$ cat src/rtl/fetch_controller.sv
// Fetch sequencer for a 1-cycle synchronous instruction memory, with a DEPTH-entry
// instruction buffer feeding decode. Define FETCH_PERF_EN to add fetch/bubble counters.
module fetch_controller #(
   parameter logic [31:0] RESET_PC = 32'h0000_0000,
   parameter int          DEPTH    = 4
) (
   input  logic        clk,
   input  logic        rst_n,
   input  logic        redirect_valid,
   input  logic [31:0] redirect_pc,
   output logic        imem_en,
   output logic [31:0] imem_addr,
   input  logic [31:0] imem_rdata,
   output logic        inst_valid,
   input  logic        inst_ready,
   output logic [31:0] inst_data,
   output logic [31:0] inst_pc
`ifdef FETCH_PERF_EN
   ,
   output logic [31:0] perf_fetch_cnt,
   output logic [31:0] perf_bubble_cnt
`endif
);

   localparam int AW = $clog2(DEPTH);
   localparam logic [AW+1:0] LP_DEPTH = (AW+2)'(DEPTH);

   logic [31:0]   r_fetch_pc;
   logic          r_req_vld_p1;
   logic [31:0]   r_req_pc_p1;
   logic          r_kill_p1;
   logic [AW:0]   r_count;
   logic [AW-1:0] r_rd_ptr;
   logic [AW-1:0] r_wr_ptr;
   logic [31:0]   r_buf_data [DEPTH];
   logic [31:0]   r_buf_pc   [DEPTH];

   logic          w_pop;
   logic          w_push;
   logic          w_issue;
   logic [AW+1:0] w_occ;
   logic [31:0]   w_redirect_tgt;
   logic          w_unused;

   assign w_redirect_tgt = {redirect_pc[31:2], 2'b00};
   assign w_unused       = &{1'b0, redirect_pc[1:0]};

   // Credit check counts the in-flight word so a returning response always has a slot.
   assign inst_valid = (r_count != '0);
   assign w_pop      = inst_valid & inst_ready;
   assign w_occ      = {1'b0, r_count} + (AW+2)'(r_req_vld_p1) - (AW+2)'(w_pop);
   assign w_issue    = rst_n & ~redirect_valid & (w_occ < LP_DEPTH);
   assign w_push     = r_req_vld_p1 & ~r_kill_p1 & ~redirect_valid;

   assign imem_en   = w_issue;
   assign imem_addr = r_fetch_pc;
   assign inst_data = r_buf_data[r_rd_ptr];
   assign inst_pc   = r_buf_pc[r_rd_ptr];

   // Stage p0 -> p1: request issue; buffer control and redirect flush
   always_ff @(posedge clk or negedge rst_n) begin
      if (!rst_n) begin
         r_fetch_pc   <= RESET_PC;
         r_req_vld_p1 <= 1'b0;
         r_kill_p1    <= 1'b0;
         r_count      <= '0;
         r_rd_ptr     <= '0;
         r_wr_ptr     <= '0;
      end else begin
         r_req_vld_p1 <= w_issue;
         r_kill_p1    <= redirect_valid;
         if (redirect_valid) begin
            r_fetch_pc <= w_redirect_tgt;
            r_count    <= '0;
            r_rd_ptr   <= '0;
            r_wr_ptr   <= '0;
         end else begin
            if (w_issue) r_fetch_pc <= r_fetch_pc + 32'd4;
            if (w_push)  r_wr_ptr   <= r_wr_ptr + 1'b1;
            if (w_pop)   r_rd_ptr   <= r_rd_ptr + 1'b1;
            if (w_push && !w_pop)
               r_count <= r_count + 1'b1;
            else if (!w_push && w_pop)
               r_count <= r_count - 1'b1;
         end
      end
   end

   // Stage p1 -> buffer: request PC travels with the memory response
   always_ff @(posedge clk) begin
      if (w_issue) r_req_pc_p1 <= r_fetch_pc;
      if (w_push) begin
         r_buf_data[r_wr_ptr] <= imem_rdata;
         r_buf_pc[r_wr_ptr]   <= r_req_pc_p1;
      end
   end

`ifdef FETCH_PERF_EN
   logic [31:0] r_perf_fetch;
   logic [31:0] r_perf_bubble;

   always_ff @(posedge clk or negedge rst_n) begin
      if (!rst_n) begin
         r_perf_fetch  <= '0;
         r_perf_bubble <= '0;
      end else begin
         if (w_pop)                     r_perf_fetch  <= r_perf_fetch + 32'd1;
         if (inst_ready && !inst_valid) r_perf_bubble <= r_perf_bubble + 32'd1;
      end
   end

   assign perf_fetch_cnt  = r_perf_fetch;
   assign perf_bubble_cnt = r_perf_bubble;
`endif

endmodule

$ cat config.mk
export PLATFORM = ihp-sg13g2
export DESIGN_NAME = fetch_controller
export DESIGN_NICKNAME = d
export VERILOG_FILES = /design/src/rtl/fetch_controller.sv
export SDC_FILE = /design/constraint.sdc
export NUM_CORES = 1
export LEC_CHECK = 0
export ABC_CLOCK_PERIOD_IN_PS = 1750
export BUFFER_PORTS_ARGS = -buffer_cell sg13g2_buf_1
export CAP_MARGIN = 5
export CORE_MARGIN = 17
export CORE_UTILIZATION = 40
export CTS_BUF_LIST = sg13g2_buf_2 sg13g2_buf_4 sg13g2_buf_8
export DETAILED_ROUTE_END_ITERATION = 8
export PLACE_DENSITY = 0.58
export SLEW_MARGIN = 20
export SYNTH_ARGS = -nofsm -noshare
export SYNTH_HDL_FRONTEND = slang
export SYNTH_SLANG_ARGS = --single-unit
$ cat constraint.sdc
create_clock -name clk -period 1.75 [get_ports clk]
set_clock_uncertainty 0.15 [all_clocks]
set_input_delay 0.2625 -clock clk [delete_from_list [all_inputs] [get_ports clk]]
set_output_delay 0.2625 -clock clk [all_outputs]
set_load 0.01 [all_outputs]
* Word level (Yosys, flattened, before mapping)
Memory sizes are Yosys's and may differ from the RTL's.
Cells that the tools add are included.
** Cells by class
- Add/subtract/negate cells :: 7
- $lt $le $gt $ge :: 1
- Muxes and demuxes :: 11
- Bitwise operators :: 7
- Reductions and logical operators :: 9
** Operator list (number)
- $mux 32 :: 2
- $add 32x3->32 const B :: 1
- $mux 3 :: 3
- $mux 2 :: 4
- $reduce_bool 2->1 :: 3
- $reduce_bool 3->1 :: 2
- $and 1x1->1 :: 5
- $add 2x1->2 const B :: 2
- $add 3x1->4 :: 1
- $lt 4x3->1 const B :: 1
- $sub 4x1->4 :: 1
- $add 3x1->3 const B :: 1
- $sub 3x1->3 const B :: 1
- $logic_and 1x1->1 :: 2
- $logic_not 1->1 :: 2
- $mux 1 :: 2
- $not 1->1 :: 2
** Word-level totals
- Flip-flop bits (word level) :: 73
- Memory bits (writable) :: 256
- Output and inout bits :: 98
- Memories :: 2
** Memories
- r_buf_data :: words 4, bits a word 32, read ports 1, clocked after memory_dff 0, write ports 1, line 35 : logic [31:0] r_buf_data [DEPTH];
- r_buf_pc :: words 4, bits a word 32, read ports 1, clocked after memory_dff 0, write ports 1, line 36 : logic [31:0] r_buf_pc [DEPTH];

* Logic depth before layout (Yosys ltp)
Gate-level depths: netlist of the first run.
- Depth in word-level cells :: 8
- Depth in mapped cells :: 9
- Gate-level depth less buffers :: 5

* Worst setup path after synthesis of the first run
OpenSTA, ideal clock, no wires.
- Path type :: reg2reg
- From :: reg r_fetch_pc[4], in the netlist imem_addr[4]
- To :: reg r_fetch_pc[20], in the netlist imem_addr[20]
- Library setup time :: 0.119 ns
- Data arrival time :: 1.281 ns
- Data required time :: 1.481 ns
- Slack :: 0.200 ns
- Stages on the path, launching flop included :: 10
- Buffers on the path :: 4
- Clock period less this slack :: 1.550 ns
- Cell sequence :: dfrbpq_1 > and4_1 > buf_8 > nand4_1 > buf_4 > or4_1 > buf_8 > buf_16 > or4_1 > nand3_1
** On the way
- Cells in the longest elaborated chain, start to end :: 3
** RTL lines
- start, declared :: line 28 : logic [31:0] r_fetch_pc;
- start signal, assigned :: line 73 : r_fetch_pc <= w_redirect_tgt;
- start signal, assigned :: line 78 : if (w_issue) r_fetch_pc <= r_fetch_pc + 32'd4;
- $add 32x3->32 :: line 78
- $mux 32 :: line 78
- $mux 32 :: line 72 : if (redirect_valid) begin
No other way between the ends. The select of a mux whose other input is x is not followed.
A chain may end at the register's enable or synchronous reset.

* Worst setup path after layout of the first run
- From :: reg r_rd_ptr[0]
- To :: out inst_pc[10]
** On the way
- Cells in the longest elaborated chain, start to end :: 1
** RTL lines
- start, declared :: line 33 : logic [AW-1:0] r_rd_ptr;
- start signal, assigned :: line 80 : if (w_pop) r_rd_ptr <= r_rd_ptr + 1'b1;
- $mem_v2 4x32
- end, declared :: line 17 : output logic [31:0] inst_pc
No other way between the ends.

==> impl_metrics.toml, run 1 <==
[worst_setup_path]
path_cells = "buf_8, buf_8, buf_1, mux4_1, buf_1"
reg2reg_from = "imem_addr[5]$_DFFE_PN0P_"
crit_type = "register to output port"
r2r_cells = 6
cp_num_buf_inv = 4
critPathMaxStageDelay_ns = 0.25
slowest_stage = "mux4_1"
crit_arrival_ns = 1.20
reg2reg_to = "imem_addr[16]$_DFFE_PN0P_"
worstPathRequired_ns = 1.34
end_kind = "output port"
crit_family = "buffers and inverters"
reg2reg_slack_ns = 0.20
worstSetupStartpointType = "register"
crit_fanout = 8

[drt]
drt-total-wl_mm = 44.70
post_drt_wl_per_cell_um = 29.40
route.detailed.drc = 0
metal3_length_mm = 20.67
dr_wl_metal4_um = 329
drtIter0Drc = 329
vias_per_cell = 5.551
ant_nets = 0
wl_metal2_mm = 23.68
firstDrtPassIters = 4
vias = 8438

[floorplan]
die_w_um = 288.0
ios = 166
die_area_sq_um = 82950
tap_cells = 0
num_rows = 66
core_sq_um = 63230
start_util_pct = 40.82
die_height_um = 288.0

[timing]
setup_tns_ns = 0
drv_fanout = 0
rsz0062_at_grt = "no"
worst_pin_slew_ns = 0.3881
setup_slack_ns = 0.1364
slew-limit-headroom_pct = 84.52
period_share_pct = 92.20
fmax_mhz = 619.7
setup_violations = 0
final_hold_viol_count = 0
min_period_ns = 1.614
final_max_slew_viol_count = 0

[synthesis]
yosysWarningCount = 1
syn_avg_cell_area_sq_um = 27.28
synth_compound_area_share_pct = 1.167
synth_top_area_cell = "dfrbpq_1"
synth_mux_area_share_pct = 28.91
ys_top_cells_by_area = "dfrbpq_1, mux2_1, mux4_1"
synth_area_sq_um = 25810
ys_types = 34
synthDominantCellAreaShare_pct = 60.17
synth_comb_area_leader = "multiplexers"
synth_cells = 946
ys_ff_latch = 317
synth-simple-area-share_pct = 5.371
synthXorXnorAreaFrac_pct = 1.237
synth_seq_area_share_pct = 60.17

[cts]
cts_tree = "built"
worstSkewPairLatency_ns = 0.28
cts_sinks = 317
clock_path_buffers = 3
cts_htree_levels = 3
numCtsBuffers = 49
clkTransAtPathRegs_ns = 0.03
root_buffer = "buf_8"

[global_route]
grt_pass1_wl_mm = 68.41
grt_max_degree = 9
grt_overflow = 0
grtUsageTotal_pct = 6.987
antenna_found_initial = 0
grt_pass1_vias = 9483

[pwr]
power_leakage_nw = 2198
ir_drop_mv = 13.86
p_per_area_nw_per_um2 = 586.9
power_w = 0.01823

[hold_path]
hold_class = "input port to register"
worst_hold_startpoint = "redirect_pc[28]"
hold_depth = 3
hold_path_end = "imem_addr[28]$_DFFE_PN0P_"

[cells_and_area]
area_delta_synth_final_pct = 20.38
fin_nets = 1587
final_cells = 1520
final_area_sq_um = 31070
layout-drive-gt1-share_pct = 6.974
antenna_cells = 0

[placement]
dp_slack_ns = -0.00002420
place.gp.congestion = 0.5345
dp_cells = 1445
port-buffer-count = 159
hpwl_mm = 33.89
placed_area_sq_um = 29510

[outcome]
status = "complete, no violations"

[flow_run]
drv_cap = 0
-- cells in the mapped netlist, drive strengths merged --
| master | count |
|---|---|
| nand3 | 22 |
| a221oi | 1 |
| nand2 | 37 |
| and2 | 1 |
| nand4 | 7 |
| or4 | 14 |
| or3 | 1 |
| nand2b | 5 |
| nand3b | 3 |
| a21oi | 4 |
| tielo | 1 |
| a22oi | 1 |
| nor2 | 15 |
| mux2 | 281 |
| buf | 74 |
| mux4 | 62 |
| nor2b | 16 |
| nor4 | 9 |
| xnor2 | 17 |
| dfrbpq | 317 |
| xor2 | 5 |
| tiehi | 1 |
| and4 | 4 |
| nor3 | 13 |
| o21ai | 25 |
| inv | 9 |
| a21o | 1 |
-- kinds of logic (layout without fill, tap and decap cells) --
family	count (synthesis)	after routing
buffers and inverters	83	377
muxes	343	343
xor gates and xnor gates	22	22
DFF	317	317
AOI/OAI and AO/OA	32	32
and+or+nand+nor	147	147
other	2	282
-- worst max-delay path by stage --
stage | startpoint | endpoint | slack [ns] | cells past startpoint
after floorplan | imem_addr[4]$_DFFE_PN0P_ | imem_addr[20]$_DFFE_PN0P_ | 0.20 | 9
after CTS | r_rd_ptr[0]$_DFFE_PN0P_ | inst_pc[10] | 0.02 | 5
after global routing | imem_addr[5]$_DFFE_PN0P_ | imem_addr[24]$_DFFE_PN0P_ | 0.0007 | 6
after detailed placement | inst_ready | imem_addr[11]$_DFFE_PN0P_ | -0.00002 | 8
final | r_rd_ptr[0]$_DFFE_PN0P_ | inst_pc[10] | 0.14 | 5
after global placement | inst_ready | imem_addr[11]$_DFFE_PN0P_ | 0.03 | 8
-- worst reg2reg max path, stage delays in order, from the launching register on --
cell      delay (ns)
dfrbpq_1        0.19
and4_1          0.19
nand4_1         0.16
buf_1           0.15
nor4_1          0.34
xnor2_1         0.17
o21ai_1         0.08
-- registers in the layout, indices dropped and copies added (netlist names) --
register,count
r_req_vld_p1,1
r_rd_ptr,2
r_req_pc_p1,30
r_buf_pc,120
r_count,3
r_buf_data,128
r_wr_ptr,2
r_kill_p1,1
imem_addr,30
-- final cells by class --
cell class	count	area (sq um)
fill	3450	32160
sequential	317	15530
multi-input combinational	544	9477
timing repair buffer	316	2792
tie	282	2047
clock buffer	49	1156
inverter	9	48.99
clock inverter	3	16.33
-- metrics by stage --
step,utilization [%],hold slack [ns]
after floorplan,-,0.1447
after global placement,46.68,0.1579
after detailed placement,46.68,0.1591
after CTS,49.05,0.0006065
after global routing,49.14,0.001116
final,49.14,0.03280
-- layout by cell type (no fill, tap or decap), drive strengths merged, types with 5 or more instances in the layout --
cell,instances
or4,14
nor2,15
mux4,62
nor4,9
nand3,22
tiehi,278
o21ai,25
xor2,5
buf,343
xnor2,17
dfrbpq,317
nor3,13
nor2b,16
nand2b,5
nand2,37
nand4,7
mux2,281
dlygate4sd3,22
inv,12
-- layer usage --
| metal | vias to the layer above | part of all wire (%) | track usage (%) |
|---|---|---|---|
| Metal1 | 4655 | - | - |
| Metal2 | 3738 | 53 | 16.53 |
| Metal3 | 43 | 46 | 11.87 |
| Metal4 | 2 | 0.74 | 0 |
| Metal5 | - | 0.029 | 0 |
-- report_power, final --
part	switching [W]	total [W]	internal [W]
Combinational	0.00116	0.00293	0.00177
Sequential	0.000433	0.0115	0.0110
Clock	0.00175	0.00382	0.00207
-- what timing repair did --
| action | in CTS | in global routing |
|---|---|---|
| hold buffers | 20 | 2 |
| resized for setup | 1 | 4 |
| endpoints found under the hold margin | 20 | 2 |
| pin swaps | 0 | 1 |
| setup endpoints to repair | 7 | 52 |
| setup buffers | 0 | 1 |
No activity file was read; power rests on OpenSTA's default activity.
==> inputs of run 2 (changes only) <==
--- a/config.mk
+++ b/config.mk
@@ -10,7 +10,7 @@
 export CAP_MARGIN = 5
 export CORE_MARGIN = 17
 export CORE_UTILIZATION = 40
-export CTS_BUF_LIST = sg13g2_buf_2 sg13g2_buf_4 sg13g2_buf_8
+export CTS_BUF_LIST = sg13g2_buf_16
 export DETAILED_ROUTE_END_ITERATION = 8
 export PLACE_DENSITY = 0.58
 export SLEW_MARGIN = 20
==> run 2 against run 1 <==
Sequential share of layout area decreased by 1.3 points. Design area rose by 2.7%. Worst setup slack got worse by 0.012 ns. Flip-flop and latch count stayed put. Routed wire length is 0.25% higher. Final cell count down 1.1%. Critical path depth stayed put. Hold slack better by 0.00059 ns.
==> impl_metrics.toml, run 2 (synthesis results as in run 1) <==
[outcome]
status = "complete, no violations"

[floorplan]
core_sq_um = 63230
die_area_sq_um = 82950
die_height_um = 288.0
num_rows = 66
start_util_pct = 40.82
ios = 166
die_w_um = 288.0
tap_cells = 0

[placement]
hpwl_mm = 33.89
placed_area_sq_um = 29510
place.gp.congestion = 0.5345
port-buffer-count = 159

[cells_and_area]
largest_reg_flops = 128
area_delta_synth_final_pct = 23.63
final_common_cell = "dfrbpq_1"
layout-drive-gt1-share_pct = 6.981
largest-register = "r_buf_data"
biggestRegsByFlops = "r_buf_data x128, r_buf_pc x120"
fillers = 3380
fin_nets = 1573
final_area_sq_um = 31910
antenna_cells = 0
mostFrequentLayoutCells = "dfrbpq_1, mux2_1, tiehi"

[worst_setup_path]
end_kind = "output port"
path_cells = "nand2b_1, a221oi_1, nor3_1, buf_8, buf_1"
crit_fanout = 8
r2r_cells = 7
reg2reg_to = "imem_addr[11]$_DFFE_PN0P_"
reg2reg_slack_ns = 0.15
slowest_stage = "a221oi_1"
crit_type = "register to output port"
worstPathRequired_ns = 1.34
crit_arrival_ns = 1.21
worstSetupStartpointType = "register"
critPathMaxStageDelay_ns = 0.31
reg2reg_from = "r_count[1]$_DFFE_PN0P_"

[timing]
whs_ns = 0.03339
fmax_mhz = 615.3
min_period_ns = 1.625
slew-limit-headroom_pct = 84.79
drv_fanout = 0
period_share_pct = 92.87
setup_violations = 0
final_hold_viol_count = 0
rsz0062_at_grt = "yes"
worst_pin_slew_ns = 0.3814
setup_tns_ns = 0
final_max_slew_viol_count = 0

[cts]
cts_htree_levels = 3
numCtsBuffers = 49
postCtsSetupBuffers = 0
clock_path_buffers = 3
cts_sinks = 317
cts_tree = "built"
worstSkewPairLatency_ns = 0.26
root_buffer = "buf_16"
clkTransAtPathRegs_ns = 0.02

[hold_path]
hold_class = "input port to register"
worst_hold_startpoint = "redirect_pc[6]"
hold_path_end = "imem_addr[6]$_DFFE_PN0P_"
hold_depth = 3

[global_route]
grt_pass1_wl_mm = 68.94
grt_overflow = 0
grt_max_degree = 9
grt_pass1_vias = 9494
antenna_found_initial = 0
grtUsageTotal_pct = 7.056

[drt]
route.detailed.drc = 0
firstDrtPassIters = 4
ant_nets = 0
drtIter0Drc = 291
post_drt_wl_per_cell_um = 29.79
drt-total-wl_mm = 44.81
vias = 8414
vias_per_cell = 5.594

[pwr]
power_w = 0.02062
power_leakage_nw = 2175
ir_drop_mv = 6.910
p_per_area_nw_per_um2 = 646.3

[flow_run]
drv_cap = 0
==> run 2: cell types whose count changed in the layout (fill, tap and decap cells not counted) <==
cell           delta
buf_8            -49
inv_1             -3
dfrbpq_1          +1
buf_16           +49
buf_2             -1
inv_4             +1
dfrbpq_2          -1
dlygate4sd3_1    -13
==> run 2: routing by layer <==
| layer | vias up | wire length, um | global-route usage (%) |
|---|---|---|---|
| Metal5 | - | 11 | 0 |
| Metal4 | 6 | 166 | 0 |
| Metal3 | 42 | 20870 | 11.90 |
| Metal2 | 3735 | 23750 | 16.81 |
| Metal1 | 4631 | - | - |
==> run 2: metrics by stage <==
stage               instances  util [%]  setup slack, ns
finish                   1504     50.46           0.1248
global route             1504     50.46         -0.02058
CTS                      1504     50.45          0.03547
detailed placement       1445     46.68      -0.00002420
global placement         1445     46.68          0.02809
floorplan                1226         -           0.2002
==> run 2: power by group <==
part | switching (W) | internal (W)
logic | 0.00116 | 0.00175
registers | 0.000436 | 0.0111
clock network | 0.00212 | 0.00408
==> run 2: layout make-up <==
class,count,area [sq um],share of cell area (%)
Multi-Input combinational cell,544,9477,29.70
Clock inverter,1,10.89,0.03412
Sequential cell,317,15530,48.68
Tie cell,282,2047,6.414
Timing Repair Buffer,302,2571,8.058
Inverter,9,48.99,0.1535
Clock buffer,49,2223,6.966
==> run 2: timing repair <==
action,CTS,global route
endpoints found under the setup margin,2,31
hold endpoints to repair,9,0
pin swaps,0,1
hold buffers,9,0
resized for setup,1,3
==> run 2: worst max-delay path by stage <==
| stage | end | cells past startpoint | start | slack [ns] |
|---|---|---|---|---|
| after floorplan | imem_addr[20]$_DFFE_PN0P_ | 9 | imem_addr[4]$_DFFE_PN0P_ | 0.20 |
| after global placement | imem_addr[11]$_DFFE_PN0P_ | 8 | inst_ready | 0.03 |
| after detailed placement | imem_addr[11]$_DFFE_PN0P_ | 8 | inst_ready | -0.00002 |
| after CTS | inst_pc[10] | 5 | r_rd_ptr[0]$_DFFE_PN0P_ | 0.04 |
| after global routing | imem_en | 5 | r_count[1]$_DFFE_PN0P_ | -0.02 |
| final | imem_en | 5 | r_count[1]$_DFFE_PN0P_ | 0.12 |
==> run 2: worst max-delay path: cells and delay by family, from the launching register on <==
family          cells  cell delay [ns]
flops               1             0.22
buf+inv             2             0.21
compound gates      1             0.31
simple gates        2             0.22
==> inputs of run 3 (changes only) <==
--- a/config.mk
+++ b/config.mk
@@ -8,6 +8,7 @@
 export ABC_CLOCK_PERIOD_IN_PS = 1750
 export BUFFER_PORTS_ARGS = -buffer_cell sg13g2_buf_1
 export CAP_MARGIN = 5
+export CORE_ASPECT_RATIO = 1.25
 export CORE_MARGIN = 17
 export CORE_UTILIZATION = 40
 export CTS_BUF_LIST = sg13g2_buf_16
==> run 3 against run 2 <==
Non-clock buffer count grew 8. Fmax shrank 0.86%. Largest cell class unchanged. Register-to-register slack lost 0.04 ns.
==> impl_metrics.toml, run 3 (synthesis results as in run 1) <==
[cts]
cts_htree_levels = 3
clkTransAtPathRegs_ns = 0.02
numCtsBuffers = 49
clock_path_buffers = 3
worstSkewPairLatency_ns = 0.26
root_buffer = "buf_16"
cts_sinks = 317
cts_tree = "built"

[outcome]
status = "complete, no violations"

[worst_setup_path]
worstPathRequired_ns = 1.75
end_kind = "register"
crit_type = "register to register"
crit_fanout = 8
r2r_cells = 8
crit_arrival_ns = 1.63
worstSetupStartpointType = "register"

[placement]
dp_slack_ns = -0.08884
port-buffer-count = 159
hpwl_mm = 34.24
place.gp.congestion = 0.5200

[cells_and_area]
largest_reg_flops = 128
ff_latch_area_sq_um = 15530
fin_nets = 1581
antenna_cells = 0
biggestRegsByFlops = "r_buf_data x128, r_buf_pc x120"
final_common_cell = "dfrbpq_1"
final_util_pct = 50.33
largest-register = "r_buf_data"
area_delta_synth_final_pct = 23.59
layout-drive-gt1-share_pct = 6.746
fillers = 3382
multiInputGateArea_sq_um = 9469
mostFrequentLayoutCells = "dfrbpq_1, mux2_1, tiehi"

[global_route]
antenna_found_initial = 0
grt_pass1_wl_mm = 68.85
grtUsageTotal_pct = 7.101
grt_max_degree = 9
grt_overflow = 0
grt_pass1_vias = 9321

[timing]
period_share_pct = 93.68
final_max_slew_viol_count = 0
worst_pin_slew_ns = 0.2668
setup_violations = 0
drv_fanout = 0
setup_slack_ns = 0.1107
fmax_mhz = 610.0
slew-limit-headroom_pct = 89.36
min_period_ns = 1.639
final_hold_viol_count = 0
rsz0062_at_grt = "no"

[drt]
drtIter0Drc = 279
post_drt_wl_per_cell_um = 29.99
firstDrtPassIters = 4
route.detailed.drc = 0
vias_per_cell = 5.618
ant_nets = 0
drt-total-wl_mm = 45.34
vias = 8494

[floorplan]
ios = 166
num_rows = 74
core_sq_um = 63370
start_util_pct = 40.73
tap_cells = 0
die_height_um = 318
die_area_sq_um = 83060
die_w_um = 261.2

[flow_run]
drv_cap = 0

[pwr]
power_leakage_nw = 2183
ir_drop_mv = 8.308
p_per_area_nw_per_um2 = 644.6

[hold_path]
hold_depth = 3
hold_class = "input port to register"
[run 3: cell types whose count changed in the layout (fill, tap and decap cells not counted), sizes merged]
cell,previous run,this run
dlygate4sd3,9,13
buf,342,346
[run 3: what timing repair did]
item,in CTS,in global routing
setup buffers,1,0
endpoints found under the setup margin,11,19
resized for setup,2,5
hold endpoints to repair,13,0
pin swaps,0,2
hold buffers,13,0
[run 3: critical path: stages, from the launching register on]
cell	delay, ns
dfrbpq_1	0.21
nor2b_1	0.14
nand2_1	0.12
nor3_1	0.16
buf_4	0.20
buf_8	0.10
buf_2	0.17
buf_1	0.11
mux2_1	0.15
[run 3: worst paths after layout]
kind	start	to	slack, ns
worst max register to register	r_req_vld_p1$_DFF_PN0_	r_buf_data[3][23]$_DFFE_PP_	0.11
worst max-delay path	r_req_vld_p1$_DFF_PN0_	r_buf_data[3][23]$_DFFE_PP_	0.11
worst min-delay path	redirect_pc[20]	imem_addr[20]$_DFFE_PN0P_	0.04
min in group asynchronous	rst_n	imem_addr[31]$_DFFE_PN0P_	0.24
worst min register to register	r_buf_pc[1][30]$_DFFE_PP_	r_buf_pc[1][30]$_DFFE_PP_	0.16
max in group asynchronous	rst_n	imem_addr[3]$_DFFE_PN0P_	0.67
[run 3: final cells by class]
class	count	area share, %
Clock buffer	49	6.968
Clock inverter	1	0.03413
Inverter	9	0.1536
Multi-Input combinational cell	544	29.69
Sequential cell	317	48.68
Tie cell	282	6.416
Timing Repair Buffer	310	8.060
[run 3: report_power, final]
part	internal, W	total (W)	switching (W)
Combinational	0.00174	0.00290	0.00116
Clock	0.00408	0.00618	0.00209
Sequential	0.0111	0.0115	0.000419
Total	0.0169	0.0206	0.00368
[run 3: metrics by stage]
stage / total power, W / instances / area, sq um / hold WS, ns / setup TNS, ns
floorplan: 0.01350 / 1226 / 27840 / 0.1447 / 0
global placement: 0.01449 / 1447 / 29410 / 0.1579 / 0
detailed placement: 0.01451 / 1448 / 29420 / 0.1591 / -0.1827
CTS: 0.02075 / 1512 / 31880 / 0.001266 / 0
global route: 0.02128 / 1512 / 31900 / 0.002031 / 0
finish: 0.02056 / 1512 / 31900 / 0.04064 / 0
[run 3: routing by layer]
metal | wire length (um) | global-route usage, % | vias to the layer above
Metal1 | - | - | 4649
Metal2 | 24470 | 17.36 | 3771
Metal3 | 20450 | 11.60 | 74
Metal4 | 414 | 0.01031 | 0
Metal5 | 0 | 0 | -
